===== src/rtl/btn_evt_pkg.sv =====
// Shared event codes, channel FSM encoding and sizing helpers for the button event controller.
package btn_evt_pkg;

  localparam logic [1:0] EVT_PRESS   = 2'd0;
  localparam logic [1:0] EVT_RELEASE = 2'd1;
  localparam logic [1:0] EVT_LONG    = 2'd2;
  localparam logic [1:0] EVT_REPEAT  = 2'd3;
  localparam int unsigned N_EVT      = 4;

  typedef enum logic [1:0] {
    ST_IDLE = 2'd0,
    ST_DOWN = 2'd1,
    ST_HELD = 2'd2
  } btn_state_e;

  function automatic int unsigned tick_cycles(input int unsigned clk_hz, input int unsigned tick_ms);
    int unsigned cyc;
    cyc = (clk_hz / 1000) * tick_ms;
    return (cyc < 1) ? 1 : cyc;
  endfunction

  // Width able to hold 0..max(a,b)-1, never narrower than one bit.
  function automatic int unsigned cnt_width(input int unsigned a, input int unsigned b);
    int unsigned m;
    m = (a > b) ? a : b;
    return (m < 2) ? 1 : $clog2(m);
  endfunction

endpackage


===== src/rtl/btn_event_ctrl_chan.sv =====
// One button channel: synchroniser, tick sampling, debounced level, press/hold FSM and pending flags.
module btn_evt_chan
  import btn_evt_pkg::*;
#(
  parameter int unsigned LONG_TICKS   = 50,
  parameter int unsigned REPEAT_TICKS = 10
) (
  input  logic       clk,
  input  logic       rst,
  input  logic       i_btn_n,
  input  logic       i_tick,
  input  logic [3:0] i_grant,
  output logic       o_level,
  output logic [3:0] o_pend,
  output logic       o_coll
);

  localparam int unsigned     HW       = cnt_width(LONG_TICKS, REPEAT_TICKS);
  localparam logic [HW-1:0]   LONG_END = HW'(LONG_TICKS - 1);
  localparam logic [HW-1:0]   REP_END  = HW'(REPEAT_TICKS - 1);

  logic [1:0]    r_sync;
  logic          r_s1;
  logic          r_s2;
  logic          r_level;
  btn_state_e    r_state;
  logic [HW-1:0] r_hcnt;
  logic [3:0]    r_pend;
  logic          r_coll;
  logic [3:0]    w_raise;

  // Event conditions decoded from the current FSM state.
  always_comb begin
    w_raise = '0;
    case (r_state)
      ST_IDLE: if (r_level) w_raise[EVT_PRESS] = 1'b1;
      ST_DOWN: begin
        if (!r_level)                          w_raise[EVT_RELEASE] = 1'b1;
        else if (i_tick && r_hcnt == LONG_END) w_raise[EVT_LONG]    = 1'b1;
      end
      ST_HELD: begin
        if (!r_level)                         w_raise[EVT_RELEASE] = 1'b1;
        else if (i_tick && r_hcnt == REP_END) w_raise[EVT_REPEAT]  = 1'b1;
      end
      default: w_raise = '0;
    endcase
  end

  always_ff @(posedge clk) begin
    if (rst) begin
      r_sync  <= '0;
      r_s1    <= 1'b0;
      r_s2    <= 1'b0;
      r_level <= 1'b0;
      r_state <= ST_IDLE;
      r_hcnt  <= '0;
      r_pend  <= '0;
      r_coll  <= 1'b0;
    end else begin
      r_sync <= {r_sync[0], ~i_btn_n};
      if (i_tick) begin
        r_s1 <= r_sync[1];
        r_s2 <= r_s1;
        if (r_s1 == r_s2 && r_s1 != r_level) r_level <= r_s1;
      end
      case (r_state)
        ST_IDLE: begin
          if (r_level) begin
            r_state <= ST_DOWN;
            r_hcnt  <= '0;
          end
        end
        ST_DOWN: begin
          if (!r_level) begin
            r_state <= ST_IDLE;
          end else if (i_tick) begin
            if (r_hcnt == LONG_END) begin
              r_state <= ST_HELD;
              r_hcnt  <= '0;
            end else begin
              r_hcnt <= r_hcnt + HW'(1);
            end
          end
        end
        ST_HELD: begin
          if (!r_level) begin
            r_state <= ST_IDLE;
          end else if (i_tick) begin
            if (r_hcnt == REP_END) r_hcnt <= '0;
            else                   r_hcnt <= r_hcnt + HW'(1);
          end
        end
        default: r_state <= ST_IDLE;
      endcase
      // A re-raised flag that is not leaving this cycle means one event is lost.
      r_coll <= |(w_raise & r_pend & ~i_grant);
      r_pend <= (r_pend & ~i_grant) | w_raise;
    end
  end

  assign o_level = r_level;
  assign o_pend  = r_pend;
  assign o_coll  = r_coll;

endmodule


===== src/rtl/btn_event_ctrl.sv =====
// N-button event controller: shared sample tick, per-channel classifiers, fixed-priority
// arbiter and a single valid/ready output slot with a sticky overflow flag.
module btn_event_ctrl
  import btn_evt_pkg::*;
#(
  parameter int unsigned N_BTN        = 4,
  parameter int unsigned CLK_HZ       = 12_000_000,
  parameter int unsigned TICK_MS      = 20,
  parameter int unsigned LONG_TICKS   = 50,
  parameter int unsigned REPEAT_TICKS = 10,
  localparam int unsigned IDW         = (N_BTN < 2) ? 1 : $clog2(N_BTN)
) (
  input  logic             clk,
  input  logic             rst,
  input  logic [N_BTN-1:0] btn_in,
  output logic [N_BTN-1:0] btn_level,
  output logic             evt_valid,
  input  logic             evt_ready,
  output logic [IDW-1:0]   evt_id,
  output logic [1:0]       evt_code,
  output logic             evt_ovf
);

  localparam int unsigned   TICK_CYC = tick_cycles(CLK_HZ, TICK_MS);
  localparam int unsigned   TW       = (TICK_CYC < 2) ? 1 : $clog2(TICK_CYC);
  localparam logic [TW-1:0] TICK_END = TW'(TICK_CYC - 1);
  localparam int unsigned   NP       = N_BTN * N_EVT;
  localparam int unsigned   IW       = $clog2(NP);

  logic [TW-1:0]    r_tcnt;
  logic             w_tick;
  logic [NP-1:0]    w_pend;
  logic [NP-1:0]    w_grant;
  logic [N_BTN-1:0] w_coll;
  logic             w_load;
  logic             w_hit;
  logic [IW-1:0]    w_idx;
  logic             r_valid;
  logic [IDW-1:0]   r_id;
  logic [1:0]       r_code;
  logic             r_ovf;

  // Shared sample timer.
  always_ff @(posedge clk) begin
    if (rst)         r_tcnt <= '0;
    else if (w_tick) r_tcnt <= '0;
    else             r_tcnt <= r_tcnt + TW'(1);
  end

  assign w_tick = (r_tcnt == TICK_END);

  for (genvar g = 0; g < N_BTN; g++) begin : g_chan
    btn_evt_chan #(
      .LONG_TICKS  (LONG_TICKS),
      .REPEAT_TICKS(REPEAT_TICKS)
    ) u_chan (
      .clk    (clk),
      .rst    (rst),
      .i_btn_n(btn_in[g]),
      .i_tick (w_tick),
      .i_grant(w_grant[g*N_EVT +: N_EVT]),
      .o_level(btn_level[g]),
      .o_pend (w_pend[g*N_EVT +: N_EVT]),
      .o_coll (w_coll[g])
    );
  end

  // Flat index is id*4+code, so the lowest set bit is the highest-priority event.
  assign w_load = !r_valid || evt_ready;

  always_comb begin
    w_hit   = 1'b0;
    w_idx   = '0;
    w_grant = '0;
    for (int i = int'(NP) - 1; i >= 0; i--) begin
      if (w_pend[i]) begin
        w_hit = 1'b1;
        w_idx = IW'(i);
      end
    end
    if (w_load && w_hit) w_grant[w_idx] = 1'b1;
  end

  always_ff @(posedge clk) begin
    if (rst) begin
      r_valid <= 1'b0;
      r_id    <= '0;
      r_code  <= '0;
      r_ovf   <= 1'b0;
    end else begin
      if (w_load) begin
        r_valid <= w_hit;
        if (w_hit) begin
          r_id   <= IDW'(w_idx >> 2);
          r_code <= w_idx[1:0];
        end
      end
      if (|w_coll) r_ovf <= 1'b1;
    end
  end

  assign evt_valid = r_valid;
  assign evt_id    = r_id;
  assign evt_code  = r_code;
  assign evt_ovf   = r_ovf;

endmodule


===== config.mk =====
export PLATFORM = asap7
export DESIGN_NAME = btn_event_ctrl
export DESIGN_NICKNAME = d
export VERILOG_FILES = /design/src/rtl/btn_evt_pkg.sv /design/src/rtl/btn_event_ctrl_chan.sv /design/src/rtl/btn_event_ctrl.sv
export SDC_FILE = /design/constraint.sdc
export NUM_CORES = 1
export LEC_CHECK = 0
export BUFFER_PORTS_ARGS = -buffer_cell BUFx2_ASAP7_75t_R
export CORE_UTILIZATION = 50
export CORNER = TC
export DETAILED_ROUTE_END_ITERATION = 8
export PLACE_DENSITY_LB_ADDON = 0.08
export SETUP_SLACK_MARGIN = 30.0
export SYNTH_ARGS = -nofsm -noshare
export SYNTH_HDL_FRONTEND = slang
export SYNTH_SLANG_ARGS = --single-unit

===== constraint.sdc =====
# times in ps, capacitances in fF
create_clock -name clk -period 630 [get_ports clk]
set_input_delay 31.5 -clock clk [delete_from_list [all_inputs] [get_ports clk]]
set_output_delay 31.5 -clock clk [all_outputs]
set_load 0.5 [all_outputs]

**Yosys cells after proc, flatten, opt, wreduce, memory -nomap -nowiden**

Cells that the tools add are included.

- Bits in registers: 96
- Bits of input ports: 7
- Output and inout bits: 10
- Logic and storage cells: 303

- Add/subtract/negate cells: 5
- Magnitude comparators: 2
- Eq/ne operators: 57
- Muxes and demuxes: 131
- Bitwise logic cells: 24
- Reduce and logical (&&, ||, !) cells: 47

Operator list:

| cell | count |
|---|---|
| $mux 6 | 28 |
| $pmux 6 s3 | 4 |
| $mux 4 | 16 |
| $mux 1 | 57 |
| $and 4x4->4 | 12 |
| $mux 2 | 20 |
| $ne 2x1->1 const B | 14 |
| $add 6x1->6 const B | 4 |
| $eq 6x4->1 const B | 4 |
| $eq 6x6->1 const B | 4 |
| $pmux 2 s3 | 4 |
| $reduce_and 6->1 | 4 |
| $ne 3x3->1 const B | 7 |
| $ne 2x2->1 const B | 10 |
| $reduce_or 4->1 | 5 |
| $add 18x1->18 const B | 1 |
| $eq 18x18->1 const B | 1 |
| $mux 16 | 1 |
| $not 4->4 | 4 |
| $or 4x4->4 | 4 |
| $reduce_and 4->1 | 4 |
| $logic_and 1x1->1 | 14 |
| $reduce_bool 3->1 | 4 |
| $reduce_and 2->1 | 5 |
| 13 further kinds | 35 |

**Longest topological paths before layout**

Gate-level depths: netlist of the first run.

- Word-level depth: 24
- Mapped depth: 9
- Mapped depth without buffers: 7

**Modules after synthesis**

A second synthesis of the first run with hierarchy kept.

- Cell total of the unflattened synthesis: 623
- Area, all modules: 76.035 um2

Modules (own cells, without submodules):

| module | times used | cells each | area each (um2) | sequential area each (um2) |
|---|---|---|---|---|
| btn_evt_chan | 4 | 110 | 13.647 | 5.249 |
| btn_event_ctrl | 1 | 183 | 21.447 | 6.998 |

**Worst setup path after synthesis of the first run**

Ideal clock, no wire load.

- Path kind: flip-flop to flip-flop
- Start point: reg r_tcnt[0]
- End point: reg g_chan[1].u_chan.r_coll
- Setup time: 20.1 ps
- Arrival: 368.7 ps
- Required time: 609.9 ps
- Slack: 241.2 ps
- Cell stages (with the launch flop): 10
- Buffers on the path: 2
- Clock period less this slack: 388.8 ps
- Path through: DFFHQNx1 > OR5x1 > BUFx3 > OR3x1 > OR4x1 > BUFx6f > OR4x1 > OR4x1 > OA221x2 > OAI22x1

- Word-level cells in the longest chain between the ends: 8
- Elaborated cells on any way between the ends: 12
- Those cells by class: eq/ne: 1; mux: 6; bitwise: 2; reduce/logical: 3

RTL lines:

| element | RTL line | RTL |
|---|---|---|
| from (decl) | btn_event_ctrl.sv:30 | `logic [TW-1:0] r_tcnt;` |
| from (signal assigned) | btn_event_ctrl.sv:47 | `else r_tcnt <= r_tcnt + TW'(1);` |
| $eq 18x18->1 (*) | btn_event_ctrl.sv:50 | `assign w_tick = (r_tcnt == TICK_END);` |
| $logic_and 1x1->1, on equally long branches | btn_event_ctrl_chan.sv:39, btn_event_ctrl_chan.sv:43 |  |
| $mux 1, on equally long branches | btn_event_ctrl_chan.sv:39, btn_event_ctrl_chan.sv:43 |  |
| $mux 1, on equally long branches | btn_event_ctrl_chan.sv:38, btn_event_ctrl_chan.sv:42 |  |
| $mux 1 | btn_event_ctrl_chan.sv:35 | `case (r_state)` |
| $and 4x4->4 (*) (2 in series) | btn_event_ctrl_chan.sv:96 | `r_coll <= \|(w_raise & r_pend & ~i_grant);` |
| $reduce_or 4->1 (*) | btn_event_ctrl_chan.sv:96 |  |
| to (signal assigned) | btn_event_ctrl_chan.sv:96 |  |
| to (decl) | btn_event_ctrl_chan.sv:29 | `logic r_coll;` |

Every way passes the cells marked *; elsewhere a longest branch is shown, timed or not.
A chain may end at the register's enable or synchronous reset.

**Worst setup path in the final report of the first run**

- Start point: reg r_tcnt[0]
- End point: reg g_chan[2].u_chan.r_hcnt[4]

- Word-level cells in the longest chain between the ends: 3
- Elaborated cells on any way between the ends: 4
- Those cells by class: eq/ne: 3; reduce/logical: 1

RTL lines:

| element | RTL line | RTL |
|---|---|---|
| $eq 18x18->1 (*) | btn_event_ctrl.sv:50 |  |
| $ne 2x2->1 (no line) | - |  |
| $reduce_and 6->1 (no line) (*) | - |  |
| to (signal assigned) | btn_event_ctrl_chan.sv:81 | `r_hcnt <= r_hcnt + HW'(1);` |
| to (signal assigned) | btn_event_ctrl_chan.sv:90 | `else r_hcnt <= r_hcnt + HW'(1);` |
| to (decl) | btn_event_ctrl_chan.sv:27 | `logic [HW-1:0] r_hcnt;` |

Marked as above.

==> metrics.md, run 1 <==
| Metric | Value |
|---|---|
| Status | finished, final reports clean |
| Post-synthesis cell type count | 38 |
| Die width | 14.12 µm |
| Fin crit period | 460.6 ps |
| WL/cell | 1.806 µm |
| Delay-heaviest family, CP | simple AND/OR/NAND/NOR gates |
| Layout cell share with drive strength beyond 1 | 27.68% |
| Final hold viol count | 0 |
| Vias per inst | 7.311 |
| Overflow after GRT | 0 |
| Async S/R FF share, synth | 0% |
| P_leak | 75.64 nW |
| Vias | 5001 |
| Slew margin rel. | 49.36% |
| Drc violations | 0 |
| Die Height | 14.12 µm |
| Critical Path Sink Type | flop |
| Row cnt | 44 |
| Hold Path Depth | 4 |
| Final Setup Violations | 0 |
| CP Launch Type | flop |
| Area delta synth->final | 6.296% |
| Largest net degree at the start of global routing | 44 |
| Post-route setup TNS | 0 ps |
| Yosys warning count | 1 |
| # clock sinks | 96 |
| I/O Pins | 17 |
| FF-to-FF path depth | 8 |
| CTS tree | built |
| Core area | 143.1 µm² |
| Antenna cells | 0 |
| Final HPWL DP | 888.4 µm |
| Unrepaired setup endpoints after global routing | false |
| Worst Hold Class | primary input to flop |
| Clk buf depth | 2 |
| Pre-antenna DRT Iters | 3 |
| Crit Path Category | flop to flop |
| Final Net Count | 598 |
| Multi-input logic area | 40.23 µm² |
| Worst slew pin tran | 162.0 ps |
| H-tree lvl count | 3 |
| Final setup margin | 169.4 ps |
| Register area | 27.99 µm² |
| Commonest register cell after synthesis | DFFHQNx1 |
| Fill cell count | 746 |
| Crit path DAT | 516 ps |
| Worst-path fanout max | 15 |
| Global-route wire length before repair | 2050 µm |
| Cell repeated most along the worst path | OR5x1 |
| Slowest cell on crit path | OR4x1 |
| Max Cap Viol | 0 |
| Setup Skew | 4.602 ps |
| M4 WL | 62 µm |
| Worst slack, placed | 170.3 ps |
| Post-Syn Instances | 576 |
| Sequential element share of the synthesized area | 38.13% |
| Post-CTS sizing | 0 |
| Top sig layer | M5 |
| Buffers and inverters on the worst path | 1 |
| Levels on crit path | 8 |
| Post-Syn Area per Cell | 0.1274 µm² |
| Worst-Skew Late Latency | 66 ps |
| Cts bufs inserted | 9 |
| Reg clk slew, reported paths | 29 ps |
| Mapped Area | 73.41 µm² |
| Global Route Usage Sum | 7.906% |
| DIE AREA | 199.3 µm² |
| Final Max Slew Viols | 0 |
| IO Port Bufs | 16 |
| M3 wire len | 623 µm |
| Worst vdd ir | 0.001129 V |
| #FFs+latches synth | 96 |
| Power density cells | 3813 mW/mm² |
| Starting Density | 51.31% |
| Cell Chain, Critical Path | OR5x1, OR3x1, OR4x1, BUFx3, MAJx2, OR5x1, NAND2x1, AND3x1 |
| Final Cycle Share | 73.11% |
| Final Wtd Congestion | 0.5204 |
| CP peak stage delay | 77 ps |
| Fmax | 2171 MHz |
| Routed M2 length | 526 µm |
| Root buf cell | BUFx4 |
| Initial DRC Count | 113 |
| Vias in the first global route | 4581 |
| Crit path required time | 685 ps |
| Mapped Nets | 583 |
| Total wire length | 1235 µm |
| Antenna Violating Nets Remaining | 0 |
-- cell usage in the layout, fill, tap and decap left out, types with 3 or more instances in the layout --
cell,synthesis,layout
OA22x2,3,3
DFFHQNx1,96,96
NOR3x1,5,5
OA21x2,22,22
AOI21x1,19,19
BUFx3,1,3
XOR2x2,7,7
OAI22x1,4,4
NAND2x1,36,36
AO32x1,5,5
BUFx2,26,29
OA211x2,14,14
OA31x2,6,6
OR5x1,12,12
AO21x1,34,34
OR4x1,20,20
AND4x1,9,9
AND5x1,4,4
XNOR2x2,7,7
AO221x1,3,3
AND3x1,36,36
MAJx2,4,4
OR3x1,32,32
AND2x2,30,30
BUFx4,0,9
OR2x2,19,19
NOR2x1,25,25
OAI21x1,15,15
INVx1,70,70
-- what timing repair did --
item	4_1_cts	5_1_grt
endpoints found under the hold margin	5	0
endpoints found under the setup margin	0	0
hold buffers	13	0
setup buffers	0	0
-- flip-flops by register name, summed over array words and instances (netlist names) --
name	count
g_chan.u_chan.r_hcnt	24
g_chan.u_chan.r_sync	8
g_chan.u_chan.r_state	8
evt_ovf	1
g_chan.u_chan.o_coll	4
evt_id	2
g_chan.u_chan.o_pend	16
r_tcnt	18
g_chan.u_chan.r_s1	4
evt_code	2
g_chan.u_chan.r_s2	4
evt_valid	1
g_chan.u_chan.o_level	4
-- per-stage QoR --
step / hold WS (ps) / power [mW] / cells / instance area, µm² / utilization [%]
after floorplan: 27.00 / 0.1944 / 576 / 73.41 / -
after global placement: 43.23 / 0.1956 / 655 / 75.28 / 52.62
after detailed placement: 43.40 / 0.1956 / 655 / 75.28 / 52.62
after CTS: 3.179 / 0.2995 / 684 / 78.03 / 54.55
after global routing: 1.420 / 0.3048 / 684 / 78.03 / 54.55
final: 5.112 / 0.2975 / 684 / 78.03 / 54.55
-- layer usage --
| metal | GRT usage [%] | vias to the layer above |
|---|---|---|
| M6 | 0 | 0 |
| M5 | 2.365 | 0 |
| M2 | 18.18 | 2764 |
| M7 | 0 | - |
| M4 | 1.760 | 19 |
| M1 | - | 2037 |
| M3 | 16.08 | 181 |
-- logic make-up (layout without fill, tap and decap cells) --
kind of cell,Yosys count,in the layout,share of synthesized area [%]
AOI/OAI and AO/OA,135,135,21.91
buffers and inverters,98,118,7.071
and+or+nand+nor,228,228,28.88
xor gates and xnor gates,15,15,3.297
DFF,96,96,38.13
adders and majority gates,4,4,0.7150
-- synthesized netlist by cell type (2+ instances only) --
cell type,n,area [µm²]
AOI21x1,19,2.216
OR5x1,12,1.400
OAI21x1,15,1.750
AO221x1,3,0.4374
MAJx2,4,0.5249
DFFHQNx1,96,27.99
AO32x1,5,0.5832
OA22x2,3,0.4374
OA31x2,6,1.312
OA21x2,22,2.245
XOR2x2,7,1.123
INVx1,70,3.062
NAND2x1,36,3.149
OAI22x1,4,0.5832
AND5x1,4,0.4666
AOI211x1,2,0.3499
XNOR2x2,7,1.123
AO31x2,2,0.4666
BUFx2,26,1.895
OR3x1,32,2.799
AND4x1,9,0.9185
NOR2x1,25,2.187
AND3x1,36,3.149
AO21x1,34,2.974
OR4x1,20,2.041
AND2x2,30,2.624
OA211x2,14,1.633
OR2x2,19,1.662
NOR3x1,5,0.8019
-- power by group --
group | switching, mW | leakage (nW) | total (mW) | internal (mW)
registers | 0.000857 | 21.1 | 0.181 | 0.180
clock network | 0.0614 | 2.24 | 0.109 | 0.0471
logic | 0.00481 | 52.3 | 0.00804 | 0.00318
-- area by class of cell --
| class | count | area share (%) |
|---|---|---|
| clock buffer | 13 | 1.999 |
| clock inverter | 3 | 0.3176 |
| inverter | 70 | 3.924 |
| multi-input combinational | 382 | 51.55 |
| sequential | 96 | 35.87 |
| tap | 88 | 3.288 |
| timing repair buffer | 32 | 3.046 |
-- worst register-to-register path, stage delays in order (launching register included) --
cell and delay, ps:
DFFHQNx1 71, OR5x1 68, OR3x1 47, OR4x1 77, BUFx3 52, MAJx2 41
OR5x1 54, NAND2x1 14, AND3x1 26
-- worst paths after layout --
kind	start	to	slack [ps]
worst max register to register	r_tcnt[0]	g_chan[2].u_chan.r_hcnt[4]	169
worst min-delay path	evt_ready	g_chan[0].u_chan.o_pend[0]	5
worst max-delay path	r_tcnt[0]	g_chan[2].u_chan.r_hcnt[4]	169
worst min register to register	g_chan[1].u_chan.r_sync[0]	g_chan[1].u_chan.r_sync[1]	47
Note: power is estimated with default switching activity, not from simulation.
==> run 2: changes to the inputs <==
- ABC_AREA: default -> 1
- clock period: 630 -> 445 ps (I/O delays scaled with it)
==> metrics.md, run 2 <==
| Metric | Value |
|---|---|
| Pre-antenna DRT Iters | 3 |
| Final Cycle Share | 78.95% |
| Async S/R FF share, synth | 0% |
| Mapped Nets | 617 |
| Antenna cells | 0 |
| Final Net Count | 641 |
| Yosys warning count | 1 |
| # clock sinks | 96 |
| Final Max Slew Viols | 0 |
| M3 wire len | 572 µm |
| Reg2Reg Setup Slack | 94 ps |
| Vias | 4762 |
| Setup Skew | 4.755 ps |
| Fmax | 2846 MHz |
| Hold Path Depth | 2 |
| Simple-Gate Fraction of Synth Area | 28.38% |
| Crit Path Category | flop to flop |
| Buffers and inverters on the worst path | 0 |
| Global-route wire length before repair | 1985 µm |
| Post-synth top area cell | DFFHQNx1 |
| Synth area leaders | DFFHQNx1 39%, AOI21x1 8.4%, NOR2x1 6.6% |
| P_leak | 74.00 nW |
| Total wire length | 1144 µm |
| Post-CTS sizing | 0 |
| Vias in the first global route | 4656 |
| Top-count cell post-synth | INVx1 |
| CTS tree | built |
| Largest family of logic cells by synthesized area | simple AND/OR/NAND/NOR gates |
| Design area | 78.11 µm² |
| Layout cell share with drive strength beyond 1 | 18.31% |
| Final hold viol count | 0 |
| Crit path DAT | 406 ps |
| Cts bufs inserted | 9 |
| Hold EP | g_chan[0].u_chan.r_hcnt[4] |
| Fill cell count | 769 |
| Root buf cell | BUFx4 |
| RR Startpoint | r_tcnt[0] |
| Status | finished, final reports clean |
| Crit path required time | 500 ps |
| Worst slew pin tran | 118.2 ps |
| Largest net degree at the start of global routing | 39 |
| Delay-heaviest family, CP | simple AND/OR/NAND/NOR gates |
| Power density cells | 5585 mW/mm² |
| Final Setup Violations | 0 |
| FF-to-FF path depth | 11 |
| Worst slack, placed | 93.92 ps |
| WL/cell | 1.574 µm |
| Placed Area | 75.15 µm² |
| Commonest cells post-synth | 106 x INVx1, 96 x DFFHQNx1, 55 x NOR2x1 |
| Post-Syn Instances | 610 |
| Antenna Violating Nets Remaining | 0 |
| M4 WL | 46 µm |
| Worst-path fanout max | 5 |
| CP peak stage delay | 69 ps |
| Most frequent cells in the layout | 106 x INVx1, 96 x DFFHQNx1, 55 x NOR2x1 |
| Largest register FFs | 24 |
| Mapped Area | 72.55 µm² |
| XOR/XNOR Fraction of Synth Area | 1.768% |
| Post-Syn Area per Cell | 0.1189 µm² |
| Die Height | 14.05 µm |
| Cell repeated most along the worst path | NOR2x2 |
| Vias per inst | 6.550 |
| Overflow after GRT | 0 |
| #FFs+latches synth | 96 |
| Final HPWL DP | 857.5 µm |
| Slowest cell on crit path | DFFHQNx1 |
| Worst-Skew Late Latency | 67 ps |
| Starting Density | 50.94% |
| Slew margin rel. | 63.07% |
| Commonest non-fill, non-tap cell in the layout | INVx1 |
| IO Port Bufs | 16 |
| Global Route Usage Sum | 7.643% |
| Worst vdd ir | 0.002332 V |
| Reg clk slew, reported paths | 28 ps |
| DIE AREA | 197.3 µm² |
| Post-route setup TNS | 0 ps |
| Routed M2 length | 500 µm |
| Area fraction in compound gates after synthesis | 22.99% |
| Adder-Cell Fraction of Synth Area | 0% |
| Max Cap Viol | 0 |
| Critical Path Sink Type | flop |
| Final Wtd Congestion | 0.5305 |
| Area delta synth->final | 7.657% |
| Die width | 14.05 µm |
| Row cnt | 44 |
| Commonest register cell after synthesis | DFFHQNx1 |
| Sequential element share of the synthesized area | 38.59% |
| Drc violations | 0 |
| Fin crit period | 351.3 ps |
| R2r endpoint | r_tcnt[15] |
| Hold Crit Start | rst |
| I/O Pins | 17 |
| Worst Hold Class | primary input to flop |
| Post-synthesis cell type count | 28 |
| CP Launch Type | flop |
| Final setup margin | 93.67 ps |
| Top cell type's share of synthesized area | 38.59% |
| H-tree lvl count | 3 |
| Clk buf depth | 2 |
| Unrepaired setup endpoints after global routing | false |
| Initial DRC Count | 77 |
| Cell Chain, Critical Path | NOR2x2, AND3x2, AND3x4, NAND2x2, OR4x2, NOR2x2, NAND2x2, NOR2x2, NAND2x1, NOR2x1, OA21x2 |
| Biggest register | g_chan.u_chan.r_hcnt |
| Core area | 142.4 µm² |
run 2: how the worst max path moves through the flow:
stage,from,end,slack [ps],cells past startpoint
2_1_floorplan,r_tcnt[0],r_tcnt[15],109,11
4_1_cts,r_tcnt[0],r_tcnt[15],94,11
5_1_grt,r_tcnt[0],g_chan[0].u_chan.o_level,81,8
6_report,r_tcnt[0],r_tcnt[15],94,11
3_3_place_gp,r_tcnt[0],r_tcnt[15],100,11
3_5_place_dp,r_tcnt[0],g_chan[0].u_chan.o_level,94,8
run 2: cell type report:
class | instances | area [µm²] | share of cell area, %
well taps | 88 | 2.566 | 3.285
clock buffers | 13 | 1.793 | 2.296
flip-flops and latches | 96 | 27.99 | 35.84
multi-input cells | 389 | 38.55 | 49.36
repair buffers | 31 | 2.289 | 2.931
clock inverters | 3 | 0.2187 | 0.2800
inverters | 107 | 4.695 | 6.011
run 2: metrics by stage:
step | util (%) | hold WS [ps] | instances | total power, mW
2_1_floorplan | - | 17.75 | 610 | 0.2764
6_report | 54.84 | 6.036 | 727 | 0.4362
4_1_cts | 54.84 | 4.066 | 727 | 0.4385
5_1_grt | 54.84 | 3.525 | 727 | 0.4464
3_5_place_dp | 52.76 | 33.99 | 698 | 0.2780
3_3_place_gp | 52.76 | 33.67 | 698 | 0.2779
run 2: worst reg2reg max path, stage by stage (launching register included):
cell and delay (ps):
DFFHQNx1 69, NOR2x2 20, AND3x2 35, AND3x4 34, NAND2x2 15, OR4x2 50, NOR2x2 17, NAND2x2 15
NOR2x2 22, NAND2x1 21, NOR2x1 18, OA21x2 25
run 2: layer usage:
layer / share of wire [%] / GRT usage [%] / vias up
M6: 0 / 0 / 0
M5: 2.2 / 2.386 / 0
M2: 44 / 17.25 / 2582
M3: 50 / 15.79 / 118
M1: - / - / 2039
M4: 4.0 / 1.619 / 23
M7: 0 / 0 / -
run 2: report_power, final:
| group | internal [mW] | switching [mW] |
|---|---|---|
| Combinational | 0.00487 | 0.00789 |
| Clock | 0.0792 | 0.0886 |
| Sequential | 0.255 | 0.000958 |
| Total | 0.339 | 0.0975 |
run 2: kinds of logic (layout without fill, tap and decap cells):
family	count (synthesis)	count (layout)
and+or+nand+nor	223	223
xor gates and xnor gates	8	8
AOI/OAI and AO/OA	158	158
buffers and inverters	125	154
DFF	96	96
run 2: timing repair:
action / CTS / global route
hold buffers: 13 / 0
setup buffers: 0 / 0
endpoints found under the hold margin: 5 / 0
==> run 3: changes to the inputs <==
- ABC_AREA: 1 -> 0
- clock period: 445 -> 320 ps (I/O delays scaled with it)
==> metrics.md, run 3 (same netlist as run 1, synthesis figures left out) <==
| Metric | Value |
|---|---|
| Drc violations | 0 |
| Unrepaired setup endpoints after global routing | true |
| Hold EP | g_chan[0].u_chan.o_pend[0] |
| Row cnt | 44 |
| Crit path required time | 369 ps |
| M4 WL | 86 µm |
| Root buf cell | BUFx4 |
| Power density cells | 6312 mW/mm² |
| Most frequent cells in the layout | 95 x DFFHQNx1, 69 x INVx1, 65 x BUFx3 |
| Vias | 5316 |
| Area delta synth->final | 19.96% |
| I/O Pins | 17 |
| Clk buf depth | 2 |
| Fmax | 2742 MHz |
| Antenna Violating Nets Remaining | 0 |
| Worst Hold Class | primary input to flop |
| Die width | 14.12 µm |
| Final setup margin | -44.72 ps |
| Design area | 88.06 µm² |
| Cts bufs inserted | 9 |
| Biggest register | g_chan.u_chan.r_hcnt |
| Reg2Reg Setup Slack | -45 ps |
| Overflow after GRT | 0 |
| RR Startpoint | r_tcnt[4] |
| Placed Area | 80.07 µm² |
| Final HPWL DP | 956.9 µm |
| DP Cell Count | 705 |
| R2r endpoint | g_chan[1].u_chan.o_coll |
| Final hold viol count | 0 |
| Global-route wire length before repair | 2183 µm |
| Critical Path Sink Type | flop |
| Status | complete, but fails checks |
| Setup Skew | 4.861 ps |
| H-tree lvl count | 3 |
| Non-Filler Instances | 768 |
| Vias in the first global route | 4859 |
| Post-layout util | 61.56% |
| Hold Crit Start | evt_ready |
| CTS tree | built |
| Multi-input logic area | 42.02 µm² |
| Starting Density | 51.31% |
| DIE AREA | 199.3 µm² |
| Core area | 143.1 µm² |
| Final Net Count | 684 |
| Final Max Slew Viols | 0 |
| # clock sinks | 96 |
| Global Route Usage Sum | 8.421% |
| Worst-Skew Late Latency | 66 ps |
| Crit path DAT | 413 ps |
| Total wire length | 1357 µm |
| Pre-antenna DRT Iters | 3 |
| Final Cycle Share | 114.0% |
| Reg clk slew, reported paths | 27 ps |
| Worst vdd ir | 0.002237 V |
| Worst-path fanout max | 4 |
| Fill cell count | 765 |
| Die Height | 14.12 µm |
| Initial DRC Count | 147 |
| CP Launch Type | flop |
| Crit Path Category | flop to flop |
| Final Setup Violations | 54 |
| Largest net degree at the start of global routing | 43 |
| M3 wire len | 680 µm |
| Slew margin rel. | 49.91% |
| Post-route setup TNS | -1051 ps |
| Final Wtd Congestion | 0.5350 |
| Fin crit period | 364.7 ps |
| Layout cell share with drive strength beyond 1 | 39.56% |
| Routed M2 length | 566 µm |
| Commonest non-fill, non-tap cell in the layout | DFFHQNx1 |
| P_leak | 99.08 nW |
| Largest register FFs | 24 |
| WL/cell | 1.767 µm |
| Antenna cells | 0 |
| IO Port Bufs | 16 |
| Max Cap Viol | 0 |
| FF-to-FF path depth | 8 |
| Hold Path Depth | 5 |
| Worst slew pin tran | 160.3 ps |
| Failing checks | setup timing |
| Vias per inst | 6.922 |
| Register area | 28.01 µm² |
[run 3: what timing repair did]
action                                 4_1_cts  5_1_grt
setup endpoints to repair                   67       71
gates resized for setup                     19       32
hold buffers                                18        0
pin swaps                                   23       32
setup buffers                               11       18
endpoints found under the hold margin        5        0
gates cloned                                 1        1
[run 3: worst max-delay path by stage]
stage	start	endpoint	slack, ps	cells after the start
after floorplan	r_tcnt[0]	g_chan[1].u_chan.o_coll	-66	9
after global placement	r_tcnt[4]	g_chan[1].u_chan.o_coll	-35	8
after detailed placement	r_tcnt[3]	g_chan[1].u_chan.o_coll	-38	8
after CTS	r_tcnt[0]	g_chan[1].u_chan.o_coll	-48	8
after global routing	r_tcnt[4]	g_chan[1].u_chan.o_coll	-52	8
final	r_tcnt[4]	g_chan[1].u_chan.o_coll	-45	8
[run 3: through the flow]
stage	total power [mW]	hold WS, ps	setup WS (ps)
after floorplan	0.3827	11.50	-66.42
after global placement	0.3866	27.62	-34.55
after detailed placement	0.3867	27.68	-38.16
after CTS	0.5607	1.076	-47.99
after global routing	0.5717	0.9870	-51.98
final	0.5558	4.314	-44.72
[run 3: worst max-delay path, stage by stage (launching register included)]
cell and delay, ps:
DFFHQNx1 58, OR5x1 54, OR3x1 34, BUFx3 22, OR4x1 44, OR4x1 40
OR4x1 42, OA221x2 39, OAI22x1 14
[run 3: report_power, final]
| group | total [mW] | switching, mW | internal, mW |
|---|---|---|---|
| registers | 0.356 | 0.000963 | 0.355 |
| logic | 0.0201 | 0.0111 | 0.00886 |
| clock network | 0.180 | 0.114 | 0.0662 |
| total | 0.556 | 0.126 | 0.430 |
[run 3: routing by layer]
layer	track usage, %	part of all wire (%)	up-vias
M2	19.38	42	2899
M6	0	0	0
M4	1.700	6.3	22
M1	-	-	2205
M7	0	0	-
M5	2.302	1.8	0
M3	17.42	50	190
[run 3: cell type report]
class,count,area share [%]
clock inverter,3,0.2483
multi-input combinational,383,47.72
timing repair buffer,117,12.52
clock buffer,11,1.308
tap,88,2.914
inverter,70,3.493
sequential,96,31.80
